### src/rtl/unary_pkg.sv
// Shared types and defaults for the unary-stream decoder.
package unary_pkg;

  localparam int unsigned UNARY_INPUT_WIDTH = 32;

  typedef enum logic [1:0] {
    IDLE  = 2'd0,
    ACCUM = 2'd1,
    HOLD  = 2'd2
  } unary_state_t;

endpackage

### src/rtl/unary_decoder.sv
// Counts the ones in a fixed-length unary bitstream and presents the count as
// a binary result with a valid/ready handshake, plus running min/max bounds.
module unary_decoder
  import unary_pkg::*;
#(
  parameter int unsigned INPUT_WIDTH = UNARY_INPUT_WIDTH,
  parameter int unsigned COUNT_WIDTH = $clog2(INPUT_WIDTH + 1)
) (
  input  logic                   clk,
  input  logic                   reset,
  input  logic                   in_valid,
  input  logic                   in_bit,
  output logic                   in_ready,
  input  logic                   flush,
  output logic                   out_valid,
  input  logic                   out_ready,
  output logic [COUNT_WIDTH-1:0] out_value,
  output logic [COUNT_WIDTH-1:0] lower_bound,
  output logic [COUNT_WIDTH-1:0] upper_bound,
  output logic                   drop_err
);

  localparam logic [COUNT_WIDTH-1:0] LAST_BEAT = COUNT_WIDTH'(INPUT_WIDTH - 1);
  localparam logic [COUNT_WIDTH-1:0] FULL_CNT  = COUNT_WIDTH'(INPUT_WIDTH);

  unary_state_t           state, state_nxt;
  logic [COUNT_WIDTH-1:0] beat_cnt, beat_cnt_nxt;
  logic [COUNT_WIDTH-1:0] ones_cnt, ones_cnt_nxt;
  logic [COUNT_WIDTH-1:0] out_value_nxt;
  logic                   drop_err_nxt;
  logic [COUNT_WIDTH-1:0] ones_inc;

  assign in_ready  = (state != HOLD);
  assign out_valid = (state == HOLD);
  assign ones_inc  = ones_cnt + COUNT_WIDTH'(in_bit);

  // In HOLD the counters are already cleared, so the bounds collapse onto the result.
  assign lower_bound = (state == HOLD) ? out_value : ones_cnt;
  assign upper_bound = (state == HOLD) ? out_value : ones_cnt + (FULL_CNT - beat_cnt);

  // State and counter registers.
  always_ff @(posedge clk or negedge reset) begin
    if (!reset) begin
      state     <= IDLE;
      beat_cnt  <= '0;
      ones_cnt  <= '0;
      out_value <= '0;
      drop_err  <= 1'b0;
    end else begin
      state     <= state_nxt;
      beat_cnt  <= beat_cnt_nxt;
      ones_cnt  <= ones_cnt_nxt;
      out_value <= out_value_nxt;
      drop_err  <= drop_err_nxt;
    end
  end

  // Next-state logic; flush overrides everything, including a concurrent beat.
  always_comb begin
    state_nxt     = state;
    beat_cnt_nxt  = beat_cnt;
    ones_cnt_nxt  = ones_cnt;
    out_value_nxt = out_value;
    drop_err_nxt  = drop_err;

    if (flush) begin
      state_nxt     = IDLE;
      beat_cnt_nxt  = '0;
      ones_cnt_nxt  = '0;
      out_value_nxt = '0;
      drop_err_nxt  = 1'b0;
    end else begin
      case (state)
        IDLE, ACCUM: begin
          if (in_valid) begin
            if (beat_cnt == LAST_BEAT) begin
              out_value_nxt = ones_inc;
              beat_cnt_nxt  = '0;
              ones_cnt_nxt  = '0;
              state_nxt     = HOLD;
            end else begin
              beat_cnt_nxt  = beat_cnt + COUNT_WIDTH'(1);
              ones_cnt_nxt  = ones_inc;
              state_nxt     = ACCUM;
            end
          end
        end
        HOLD: begin
          if (in_valid) drop_err_nxt = 1'b1;
          if (out_ready) state_nxt = IDLE;
        end
        default: state_nxt = IDLE;
      endcase
    end
  end

endmodule

### config.mk
export PLATFORM = ihp-sg13g2
export DESIGN_NAME = unary_decoder
export DESIGN_NICKNAME = d
export VERILOG_FILES = /design/src/rtl/unary_pkg.sv /design/src/rtl/unary_decoder.sv
export SDC_FILE = /design/constraint.sdc
export NUM_CORES = 1
export LEC_CHECK = 0
export BUFFER_PORTS_ARGS = -buffer_cell sg13g2_buf_2
export CORE_MARGIN = 20
export CORE_UTILIZATION = 61
export DETAILED_ROUTE_END_ITERATION = 8
export GPL_ROUTABILITY_DRIVEN = 0
export GPL_TIMING_DRIVEN = 0
export PLACE_DENSITY = 0.93
export SLEW_MARGIN = 20
export SYNTH_ARGS = -nofsm -noshare
export SYNTH_HDL_FRONTEND = slang
export SYNTH_SLANG_ARGS = --single-unit
### constraint.sdc
create_clock -name clk -period 2.5 [get_ports clk]
set_input_delay 0.5 -clock clk [delete_from_list [all_inputs] [get_ports clk]]
set_output_delay 0.5 -clock clk [all_outputs]
set_load 0.05 [all_outputs]
==> results of run 1 <==
## worst reg2reg max path: stages, from the launching register on
cell and delay [ns]:
dfrbpq_1 0.24, buf_16 0.10, buf_1 0.17, nand4_1 0.37, nor3_2 0.18, mux2_1 0.21
a22oi_1 0.09, nor2_1 0.05
## cell families (layout without fill, tap and decap cells)
group / Yosys count / count (layout)
compound gates: 37 / 37
xor+xnor: 18 / 18
buf+inv: 18 / 63
flops: 21 / 21
mux: 3 / 3
simple gates: 76 / 76
## registers in the layout, indices dropped and copies added (netlist names)
register,cells
beat_cnt,6
ones_cnt,6
out_value,6
state,2
drop_err,1
## stage by stage
step                      hold WS [ns]  total power [mW]
after global placement           0.270             0.590
final                            0.300             0.710
after CTS                        0.301             0.711
after detailed placement         0.283             0.598
after floorplan                  0.254             0.560
after global routing             0.324             0.733
## routing by layer
metal	GRT usage [%]	share of wire, %	vias up
Metal5	0	0	-
Metal4	0.0452	3.4	0
Metal3	10.0	42	38
Metal2	19.0	54	645
Metal1	-	-	691
## power groups by stage
stage / clock (mW) / sequential (mW) / combinational [mW]
after floorplan: 0 / 0.471 / 0.0890
after global placement: 0 / 0.472 / 0.118
after detailed placement: 0 / 0.473 / 0.125
after CTS: 0.122 / 0.464 / 0.125
after global routing: 0.137 / 0.464 / 0.133
final: 0.120 / 0.464 / 0.125
## Yosys cell counts
master    instances  area [sq um]
nand2b_1          6          54.4
and3_1            1          12.7
dfrbpq_1         21          1030
nor2b_1           4          36.3
or2_2             1          10.9
nand2b_2          1          14.5
nor3_2            1          16.3
a21oi_1           9          81.6
xor2_1            4          58.1
a21o_1            5          63.5
nand4_1           1          10.9
o21ai_1          14           127
nor2b_2           1          12.7
or2_1             3          27.2
inv_1             8          43.5
nor2_2            1          10.9
a22oi_1           6          65.1
buf_1             4          29.0
nor4_1            1          10.9
a221oi_1          3          43.5
or4_2             1          16.3
and2_1            1          9.07
mux2_1            3          54.4
or3_2             1          14.5
buf_2             3          27.2
or4_1             1          14.5
buf_16            1          45.4
nand3_1           2          18.1
buf_8             1          23.6
xnor2_1          14           203
nand2_1          15           109
nor3_1           11          99.8
nand3b_1          1          12.7
nor2_1           22           160
inv_2             1          7.26
## cell type report
class,instances,area [sq um]
multi-input cells,134,1370
flip-flops and latches,21,1030
fillers,184,942
repair buffers,37,314
plain buffers,9,125
inverters,9,50.8
clock buffers,5,45.4
clock inverters,3,16.3
## final timing paths
kind / cells after the start / end / slack, ns / start
worst min-delay path: 1 / state[0]$_DFFE_PN0P_ / 0.30 / state[1]$_DFFE_PN0P_
max in group asynchronous: 3 / beat_cnt[2]$_DFFE_PN0P_ / 1.52 / reset
min in group asynchronous: 2 / out_value[4]$_DFFE_PN0P_ / 0.69 / reset
worst max-delay path: 8 / upper_bound[4] / 0.24 / ones_cnt[1]$_DFFE_PN0P_
worst max register to register: 7 / ones_cnt[5]$_DFFE_PN0P_ / 0.98 / ones_cnt[1]$_DFFE_PN0P_
worst min register to register: 1 / state[0]$_DFFE_PN0P_ / 0.30 / state[1]$_DFFE_PN0P_
==> results.sh, run 1 <==
export IMPL_period_share_pct=90.5
export IMPL_syn_avg_cell_area_sq_um=14.9
export IMPL_mostFrequentLayoutCells="33 x buf_2, 22 x nor2_1, 21 x dfrbpq_1"
export IMPL_worst_slack_ns=0.237
export IMPL_synth_compound_area_share_pct=14.8
export IMPL_slowest_stage="a221oi_1"
export IMPL_drt_initial_drc_count=93
export IMPL_fin_util_pct=75.8
export IMPL_arrival_ns=1.76
export IMPL_die_area_sq_um=11000
export IMPL_postCtsSetupBuffers=0
export IMPL_switching_share_pct=22.7
export IMPL_num_antenna_cells=0
export IMPL_viasPerCell=6.30
export IMPL_synth_comb_area_leader="simple AND/OR/NAND/NOR gates"
export IMPL_antenna_found_initial=0
export IMPL_antenna_left=0
export IMPL_grtUsageTotal_pct=6.95
export IMPL_ys_types=35
export IMPL_dp_slack_ns=0.491
export IMPL_drc=0
export IMPL_ir_worst_vdd_v=0.00234
export IMPL_synth_xor_area_share_pct=10.2
export IMPL_via_count=1374
export IMPL_nNetsFinal=223
export IMPL_cts_resized=0
export IMPL_power_density_nw_per_um2=241
export IMPL_cp_cell_sequence="buf_16 > buf_1 > nand2b_2 > a221oi_1 > o21ai_1 > a221oi_1 > nand2_1 > buf_2"
export IMPL_cts_tree="done"
export IMPL_wl_per_cell_microns=24.4
export IMPL_drv_fanout=0
export IMPL_n_tap_cell=0
export IMPL_instances_no_fill=218
export IMPL_pin_count=27
export IMPL_grt_overflow=0
export IMPL_period_minus_slack_ns=2.26
export IMPL_switchingPower_mw=0.161
export IMPL_drt_metal2_wl_mm=2.90
export IMPL_fmaxAchievable_mhz=442
export IMPL_cts_buffers_inserted=5
export IMPL_cts_sinks=21
export IMPL_p_int_mw=0.548
export IMPL_wl_metal3_mm=2.24
export IMPL_outcome="complete, no violations"
export IMPL_htreeDepth=2
export IMPL_timing_slew_headroom_pct=85.1
export IMPL_rsz0062_at_grt="false"
export IMPL_start_util_pct=66.1
export IMPL_grt_pass1_wl_mm=8.33
export IMPL_cpMostUsedCell="a221oi_1"
export IMPL_syn_nets=179
export IMPL_dieWidth_microns=105
export IMPL_crit_fanout=8
export IMPL_min_path_type="flop to flop"
export IMPL_path_delay_family="compound AO/OA/AOI/OAI gates"
export IMPL_critPathRequiredTime_ns=2.00
export IMPL_drive_above_1_share_pct=19.7
export IMPL_row_count=16
export IMPL_synth_cell_area_sq_um=2570
export IMPL_area_delta_synth_final_pct=14.6
export IMPL_pwr_share_clk_pct=17.0
export IMPL_finClkSkew_ns=0.00881
export IMPL_fin_area_sq_um=2950
export IMPL_pwr_share_seq_pct=65.4
export IMPL_path_buf_inv=3
export IMPL_slowest_delay_ns=0.33
export IMPL_clock_latency_ns=0.21
export IMPL_grt_max_degree=9
export IMPL_endpoint_kind="output pin"
export IMPL_dr_wl_metal4_microns=179
export IMPL_mostFrequentLayoutCell="buf_2"
export IMPL_io_buffers=25
export IMPL_clock_path_buffers=2
export IMPL_ctsHoldBuffers=0
export IMPL_finalHoldViolations=0
export IMPL_synth_seq_area_share_pct=40.0
export IMPL_maxCapViolations=0
export IMPL_leakagePower_nw=75.7
export IMPL_cts_root_buf="buf_2"
export IMPL_placedCellCount=210
export IMPL_p_comb_share_pct=17.6
export IMPL_hpwlAfterDp_mm=4.33
export IMPL_synthMuxAreaShare_pct=2.12
export IMPL_core_area_sq_um=3890
export IMPL_synth_seq_cells=21
export IMPL_ys_warn_count=1
export IMPL_slew_violations=0
export IMPL_synthesis_instances=173
export IMPL_synthSimpleGateAreaFrac_pct=26.1
export IMPL_worst_pin_slew_ns=0.373
export IMPL_setup_tns_ns=0
export IMPL_die_h_microns=105
export IMPL_dr_pass1_iters=4
export IMPL_grt_pass1_vias=1324
export IMPL_cp_start_kind="flop"
export IMPL_detail_route_wirelength_mm=5.31
export IMPL_placed_area_sq_um=2890
export IMPL_clk_pin_slew_ns=0.07
export IMPL_critPathKind="flop to output pin"
export IMPL_setup_viol=0
No activity file was read; power rests on OpenSTA's default activity.
==> inputs of run 2 (changes only) <==
Settings changed: ABC_AREA set to 1, CORE_UTILIZATION 61 to 60.
==> run 2 against run 1 <==
Against the previous run: sequential share of layout area grew 3.7 points; area after synthesis down 9.8%; wire length down 14%; via count fell by 9.4%; highest routed layer unchanged; first-iteration DRC count down 15%; critical endpoint is now lower_bound[4].
==> results.sh, run 2 <==
export IMPL_dieWidth_microns=102
export IMPL_die_h_microns=102
export IMPL_detail_route_wirelength_mm=4.59
export IMPL_clock_latency_ns=0.20
export IMPL_pin_count=27
export IMPL_drc=0
export IMPL_postCtsSetupBuffers=0
export IMPL_grt_use_metal2_pct=17.2
export IMPL_cts_buffers_inserted=5
export IMPL_period_minus_slack_ns=1.92
export IMPL_synth_top_area_share_pct=44.3
export IMPL_area_delta_synth_final_pct=15.0
export IMPL_antenna_found_initial=0
export IMPL_path_buf_inv=5
export IMPL_synth_main_ff_cell="dfrbpq_1"
export IMPL_synth_area_leaders="dfrbpq_1 44%, o21ai_1 10%, nand2_1 7.8%"
export IMPL_grt_use_metal4_pct=0
export IMPL_io_buffers=26
export IMPL_multi_input_area_sq_um=1160
export IMPL_wl_per_cell_microns=22.2
export IMPL_slowest_stage="dfrbpq_1"
export IMPL_hpwlAfterDp_mm=3.74
export IMPL_ys_warn_count=1
export IMPL_row_count=15
export IMPL_timing_slew_headroom_pct=90.3
export IMPL_antenna_left=0
export IMPL_htreeDepth=2
export IMPL_cts_tree="done"
export IMPL_path_delay_family="buffers and inverters"
export IMPL_cts_resized=0
export IMPL_synthesis_instances=166
export IMPL_outcome="complete, no violations"
export IMPL_whs_ns=0.295
export IMPL_largest_registers="beat_cnt (6), ones_cnt (6), out_value (6)"
export IMPL_fill_cells=154
export IMPL_dr_pass1_iters=4
export IMPL_ys_top_cells_by_count="26 x o21ai_1, 25 x nand2_1, 21 x dfrbpq_1, 16 x inv_1, 16 x nor2_1"
export IMPL_crit_fanout=8
export IMPL_grt_pass1_vias=1222
export IMPL_cp_start_kind="flop"
export IMPL_via_count=1245
export IMPL_mostFrequentLayoutCells="31 x buf_2, 26 x o21ai_1, 25 x nand2_1"
export IMPL_rsz0062_at_grt="false"
export IMPL_drv_fanout=0
export IMPL_syn_avg_cell_area_sq_um=14.0
export IMPL_slowest_delay_ns=0.22
export IMPL_clock_path_buffers=2
export IMPL_syn_nets=172
export IMPL_setup_tns_ns=0
export IMPL_viasPerCell=6.01
export IMPL_cts_root_buf="buf_2"
export IMPL_yosys_area_top_type="dfrbpq_1"
export IMPL_core_area_sq_um=3510
export IMPL_nNetsFinal=212
export IMPL_cp_cell_sequence="inv_1 > nor2_2 > buf_1 > buf_1 > buf_1 > nand2_1 > o21ai_1 > buf_2"
export IMPL_seq_area_sq_um=1030
export IMPL_grt_overflow=0
export IMPL_cts_sinks=21
export IMPL_maxCapViolations=0
export IMPL_fmaxAchievable_mhz=520
export IMPL_gr_usage_metal3_pct=9.37
export IMPL_ys_types=23
export IMPL_grtUsageTotal_pct=6.38
export IMPL_ir_worst_vdd_v=0.00143
export IMPL_clk_pin_slew_ns=0.06
export IMPL_finClkSkew_ns=0.00566
export IMPL_grt_most_used_layer="Metal2"
export IMPL_num_antenna_cells=0
export IMPL_worst_pin_slew_ns=0.243
export IMPL_critPathRequiredTime_ns=2.00
export IMPL_die_area_sq_um=10400
export IMPL_drive_above_1_share_pct=24.6
export IMPL_finalHoldViolations=0
export IMPL_setup_viol=0
export IMPL_grt_pass1_wl_mm=7.37
export IMPL_mostFrequentLayoutCell="buf_2"
export IMPL_ctsHoldBuffers=0
export IMPL_slew_violations=0
export IMPL_min_path_type="flop to flop"
export IMPL_arrival_ns=1.42
export IMPL_period_share_pct=77.0
export IMPL_critPathKind="flop to output pin"
export IMPL_endpoint_kind="output pin"
export IMPL_n_tap_cell=0
export IMPL_grt_max_degree=9
export IMPL_start_util_pct=66.1
export IMPL_synth_seq_cells=21
export IMPL_cpMostUsedCell="buf_1"
export IMPL_leakagePower_nw=68.2
export IMPL_synth_seq_area_share_pct=44.3
export IMPL_synth_cell_area_sq_um=2320
export IMPL_drt_initial_drc_count=79
export IMPL_power_density_nw_per_um2=259
export IMPL_yosysMostFrequentCell="o21ai_1"
## run 2: cell types whose count changed in the layout (fill, tap and decap cells not counted), sizes merged, moves of 6 or more
cell / before / now
o21ai: 14 / 26
nor3: 12 / 5
nand2: 15 / 34
xnor2: 14 / 6
inv: 12 / 23
a22oi: 6 / 0
buf: 51 / 40
## run 2: path summary, 6_finish.rpt
kind | end | start | slack [ns] | cells after the start
max | lower_bound[4] | state[1]$_DFFE_PN0P_ | 0.58 | 8
min | drop_err$_DFFE_PN0P_ | drop_err$_DFFE_PN0P_ | 0.30 | 2
max reg2reg | out_value[5]$_DFFE_PN0P_ | beat_cnt[1]$_DFFE_PN0P_ | 1.21 | 7
min reg2reg | drop_err$_DFFE_PN0P_ | drop_err$_DFFE_PN0P_ | 0.30 | 2
max in group asynchronous | beat_cnt[0]$_DFFE_PN0P_ | reset | 1.51 | 3
min in group asynchronous | out_value[2]$_DFFE_PN0P_ | reset | 0.68 | 2
## run 2: cells by family after synthesis
kind of cell / share of synthesized area (%)
multiplexers: 1.56
AND/OR/NAND/NOR: 28.2
flip-flops: 44.3
XOR/XNOR: 5.63
AO/OA/AOI/OAI: 14.5
buffers and inverters: 5.79
## run 2: layout make-up
class | count | share of cell area [%]
multi-input cells | 123 | 43.4
flip-flops and latches | 21 | 38.5
repair buffers | 33 | 10.7
inverters | 20 | 4.49
clock buffers | 5 | 1.70
clock inverters | 3 | 0.612
plain buffers | 2 | 0.544
## run 2: through the flow
step | total power, mW | cell area, sq um | std cells | setup slack (ns) | util [%]
global placement | 0.577 | 2560 | 192 | 0.928 | 72.8
global route | 0.716 | 2670 | 207 | 0.389 | 76.0
CTS | 0.694 | 2670 | 207 | 0.556 | 76.0
floorplan | 0.548 | 2320 | 166 | 0.912 | -
detailed placement | 0.583 | 2610 | 199 | 0.795 | 74.3
finish | 0.691 | 2670 | 207 | 0.576 | 76.0
## run 2: tightest hold or removal path, delay by kind of cell, from the launching register on
kind / cells / cell delay [ns]
compound gates: 1 / 0.04
flops: 1 / 0.19
simple gates: 1 / 0.03
## run 2: layer usage
layer   wire (microns)  part of all wire (%)
Metal2            2340                    51
Metal3            2010                    44
Metal4             235                   5.1
Metal5               0                     0
## run 2: report_power, final
group	internal, mW	switching [mW]
sequential	0.460	0.00470
combinational	0.0324	0.0769
clock	0.0436	0.0733
total	0.536	0.155
==> inputs of run 3 (changes only) <==
Settings changed: CORE_UTILIZATION 60 to 50, PLACE_DENSITY 0.93 to 0.83.
Clock period 2.5 ns to 1.65 ns, I/O delays scaled along.
==> run 3 against run 2 <==
Against the previous run: die area up 12%; flip-flop and latch count unchanged; first-iteration DRC count up 5.1%; wire length increased by 9.5%; combinational power up 76%; critical endpoint is now upper_bound[5]; via count rose by 2.8%; clock skew barely moved.
==> results.sh, run 3 (synthesized netlist as in run 2, its figures left out) <==
export IMPL_timing_slew_headroom_pct=89.9
export IMPL_antenna_left=0
export IMPL_drt_initial_drc_count=83
export IMPL_cts_tree="done"
export IMPL_grt_use_metal4_pct=0.202
export IMPL_via_count=1280
export IMPL_row_count=17
export IMPL_viasPerCell=5.95
export IMPL_endpoint_kind="output pin"
export IMPL_grtUsageTotal_pct=5.96
export IMPL_rsz0062_at_grt="true"
export IMPL_fmaxAchievable_mhz=615
export IMPL_n_tap_cell=0
export IMPL_slew_violations=0
export IMPL_cts_sinks=21
export IMPL_grt_use_metal2_pct=15.9
export IMPL_largest_registers="beat_cnt (6), ones_cnt (6), out_value (6)"
export IMPL_outcome="complete, no violations"
export IMPL_grt_pass1_vias=1260
export IMPL_area_delta_synth_final_pct=21.1
export IMPL_mostFrequentLayoutCell="buf_2"
export IMPL_dieWidth_microns=108
export IMPL_leakagePower_nw=111
export IMPL_ctsHoldBuffers=0
export IMPL_drive_above_1_share_pct=30.2
export IMPL_power_density_nw_per_um2=383
export IMPL_worst_pin_slew_ns=0.253
export IMPL_critPathKind="flop to output pin"
export IMPL_htreeDepth=2
export IMPL_num_antenna_cells=0
export IMPL_dr_pass1_iters=4
export IMPL_min_path_type="flop to flop"
export IMPL_die_h_microns=108
export IMPL_finClkSkew_ns=0.00615
export IMPL_mostFrequentLayoutCells="29 x buf_2, 26 x o21ai_1, 24 x nand2_1"
export IMPL_crit_fanout=3
export IMPL_start_util_pct=53.4
export IMPL_die_area_sq_um=11700
export IMPL_ir_worst_vdd_v=0.00227
export IMPL_grt_overflow=0
export IMPL_clock_latency_ns=0.20
export IMPL_core_area_sq_um=4350
export IMPL_nNetsFinal=220
export IMPL_finalHoldViolations=0
export IMPL_grt_max_degree=9
export IMPL_antenna_found_initial=0
export IMPL_wl_metal3_mm=2.04
export IMPL_period_share_pct=98.5
export IMPL_arrival_ns=1.29
export IMPL_setup_viol=0
export IMPL_drc=0
export IMPL_hpwlAfterDp_mm=3.78
export IMPL_gr_usage_metal3_pct=8.70
export IMPL_fin_util_pct=64.6
export IMPL_drt_metal2_wl_mm=2.76
export IMPL_placed_area_sq_um=2610
export IMPL_wl_per_cell_microns=23.4
export IMPL_period_minus_slack_ns=1.62
export IMPL_dr_wl_metal4_microns=222
export IMPL_cts_buffers_inserted=5
export IMPL_grt_pass1_wl_mm=7.87
export IMPL_drv_fanout=0
export IMPL_io_buffers=26
export IMPL_fin_area_sq_um=2810
export IMPL_clock_path_buffers=2
export IMPL_maxCapViolations=0
export IMPL_pin_count=27
export IMPL_clk_pin_slew_ns=0.07
export IMPL_grt_most_used_layer="Metal2"
export IMPL_detail_route_wirelength_mm=5.03
export IMPL_critPathRequiredTime_ns=1.32
export IMPL_cp_start_kind="flop"
export IMPL_cts_root_buf="buf_2"
export IMPL_fill_cells=234
==> run 3: cell count changes in the layout (fill, tap and decap cells not counted), moves of 2 or more <==
cell	before	now
buf_4	0	4
buf_8	0	2
nor2_1	16	13
dfrbpq_2	0	5
buf_1	9	13
buf_2	31	29
nor2_2	6	9
dfrbpq_1	21	16
==> run 3: power breakdown <==
group | switching, mW | total (mW) | internal [mW]
Combinational | 0.125 | 0.192 | 0.0671
Clock | 0.113 | 0.179 | 0.0661
Sequential | 0.00698 | 0.705 | 0.698
Total | 0.244 | 1.08 | 0.831
==> run 3: final cells by class <==
class | instances | area [sq um] | share of cell area, %
multi-input cells | 123 | 1170 | 41.7
flip-flops and latches | 21 | 1040 | 36.9
repair buffers | 41 | 401 | 14.3
inverters | 20 | 122 | 4.33
clock buffers | 5 | 45.4 | 1.61
clock inverters | 3 | 16.3 | 0.581
plain buffers | 2 | 16.3 | 0.581
==> run 3: metal layers <==
| metal | vias up | part of all wire, % |
|---|---|---|
| Metal2 | 582 | 55 |
| Metal3 | 45 | 41 |
| Metal1 | 653 | - |
| Metal5 | - | 0 |
| Metal4 | 0 | 4.4 |
==> run 3: worst max-delay path, stage by stage (launching register included) <==
cell,delay (ns)
dfrbpq_2,0.21
xnor2_1,0.13
nand2_2,0.08
o21ai_1,0.16
nand2_2,0.10
nand2_2,0.05
nand2_2,0.07
nand2_2,0.04
nand2_2,0.04
nand3_1,0.04
nand2_1,0.07
buf_8,0.10
==> run 3: stage by stage <==
stage | power (mW) | hold WS [ns] | worst slack [ns] | instances | setup TNS, ns
2_1_floorplan | 0.831 | 0.286 | 0.232 | 166 | 0
3_3_place_gp | 0.875 | 0.271 | 0.244 | 192 | 0
3_5_place_dp | 0.885 | 0.275 | 0.0869 | 200 | 0
4_1_cts | 1.07 | 0.294 | 0.00315 | 212 | 0
5_1_grt | 1.11 | 0.300 | -0.0943 | 215 | -0.143
6_report | 1.08 | 0.292 | 0.0251 | 215 | 0
==> run 3: path summary, 6_finish.rpt <==
check	start	endpoint	slack [ns]	cells past startpoint
worst min register to register	drop_err$_DFFE_PN0P_	drop_err$_DFFE_PN0P_	0.29	2
worst max-delay path	beat_cnt[1]$_DFFE_PN0P_	upper_bound[5]	0.03	11
worst max register to register	beat_cnt[1]$_DFFE_PN0P_	out_value[5]$_DFFE_PN0P_	0.33	8
min in group asynchronous	reset	out_value[5]$_DFFE_PN0P_	0.42	2
max in group asynchronous	reset	ones_cnt[1]$_DFFE_PN0P_	0.91	3
worst min-delay path	drop_err$_DFFE_PN0P_	drop_err$_DFFE_PN0P_	0.29	2
==> run 3: timing repair <==
action / 4_1_cts / 5_1_grt
endpoints found under the setup margin: 10 / 5
pin swaps: 2 / 6
setup buffers: 4 / 5
gates resized for setup: 9 / 13
cloned: 0 / 0
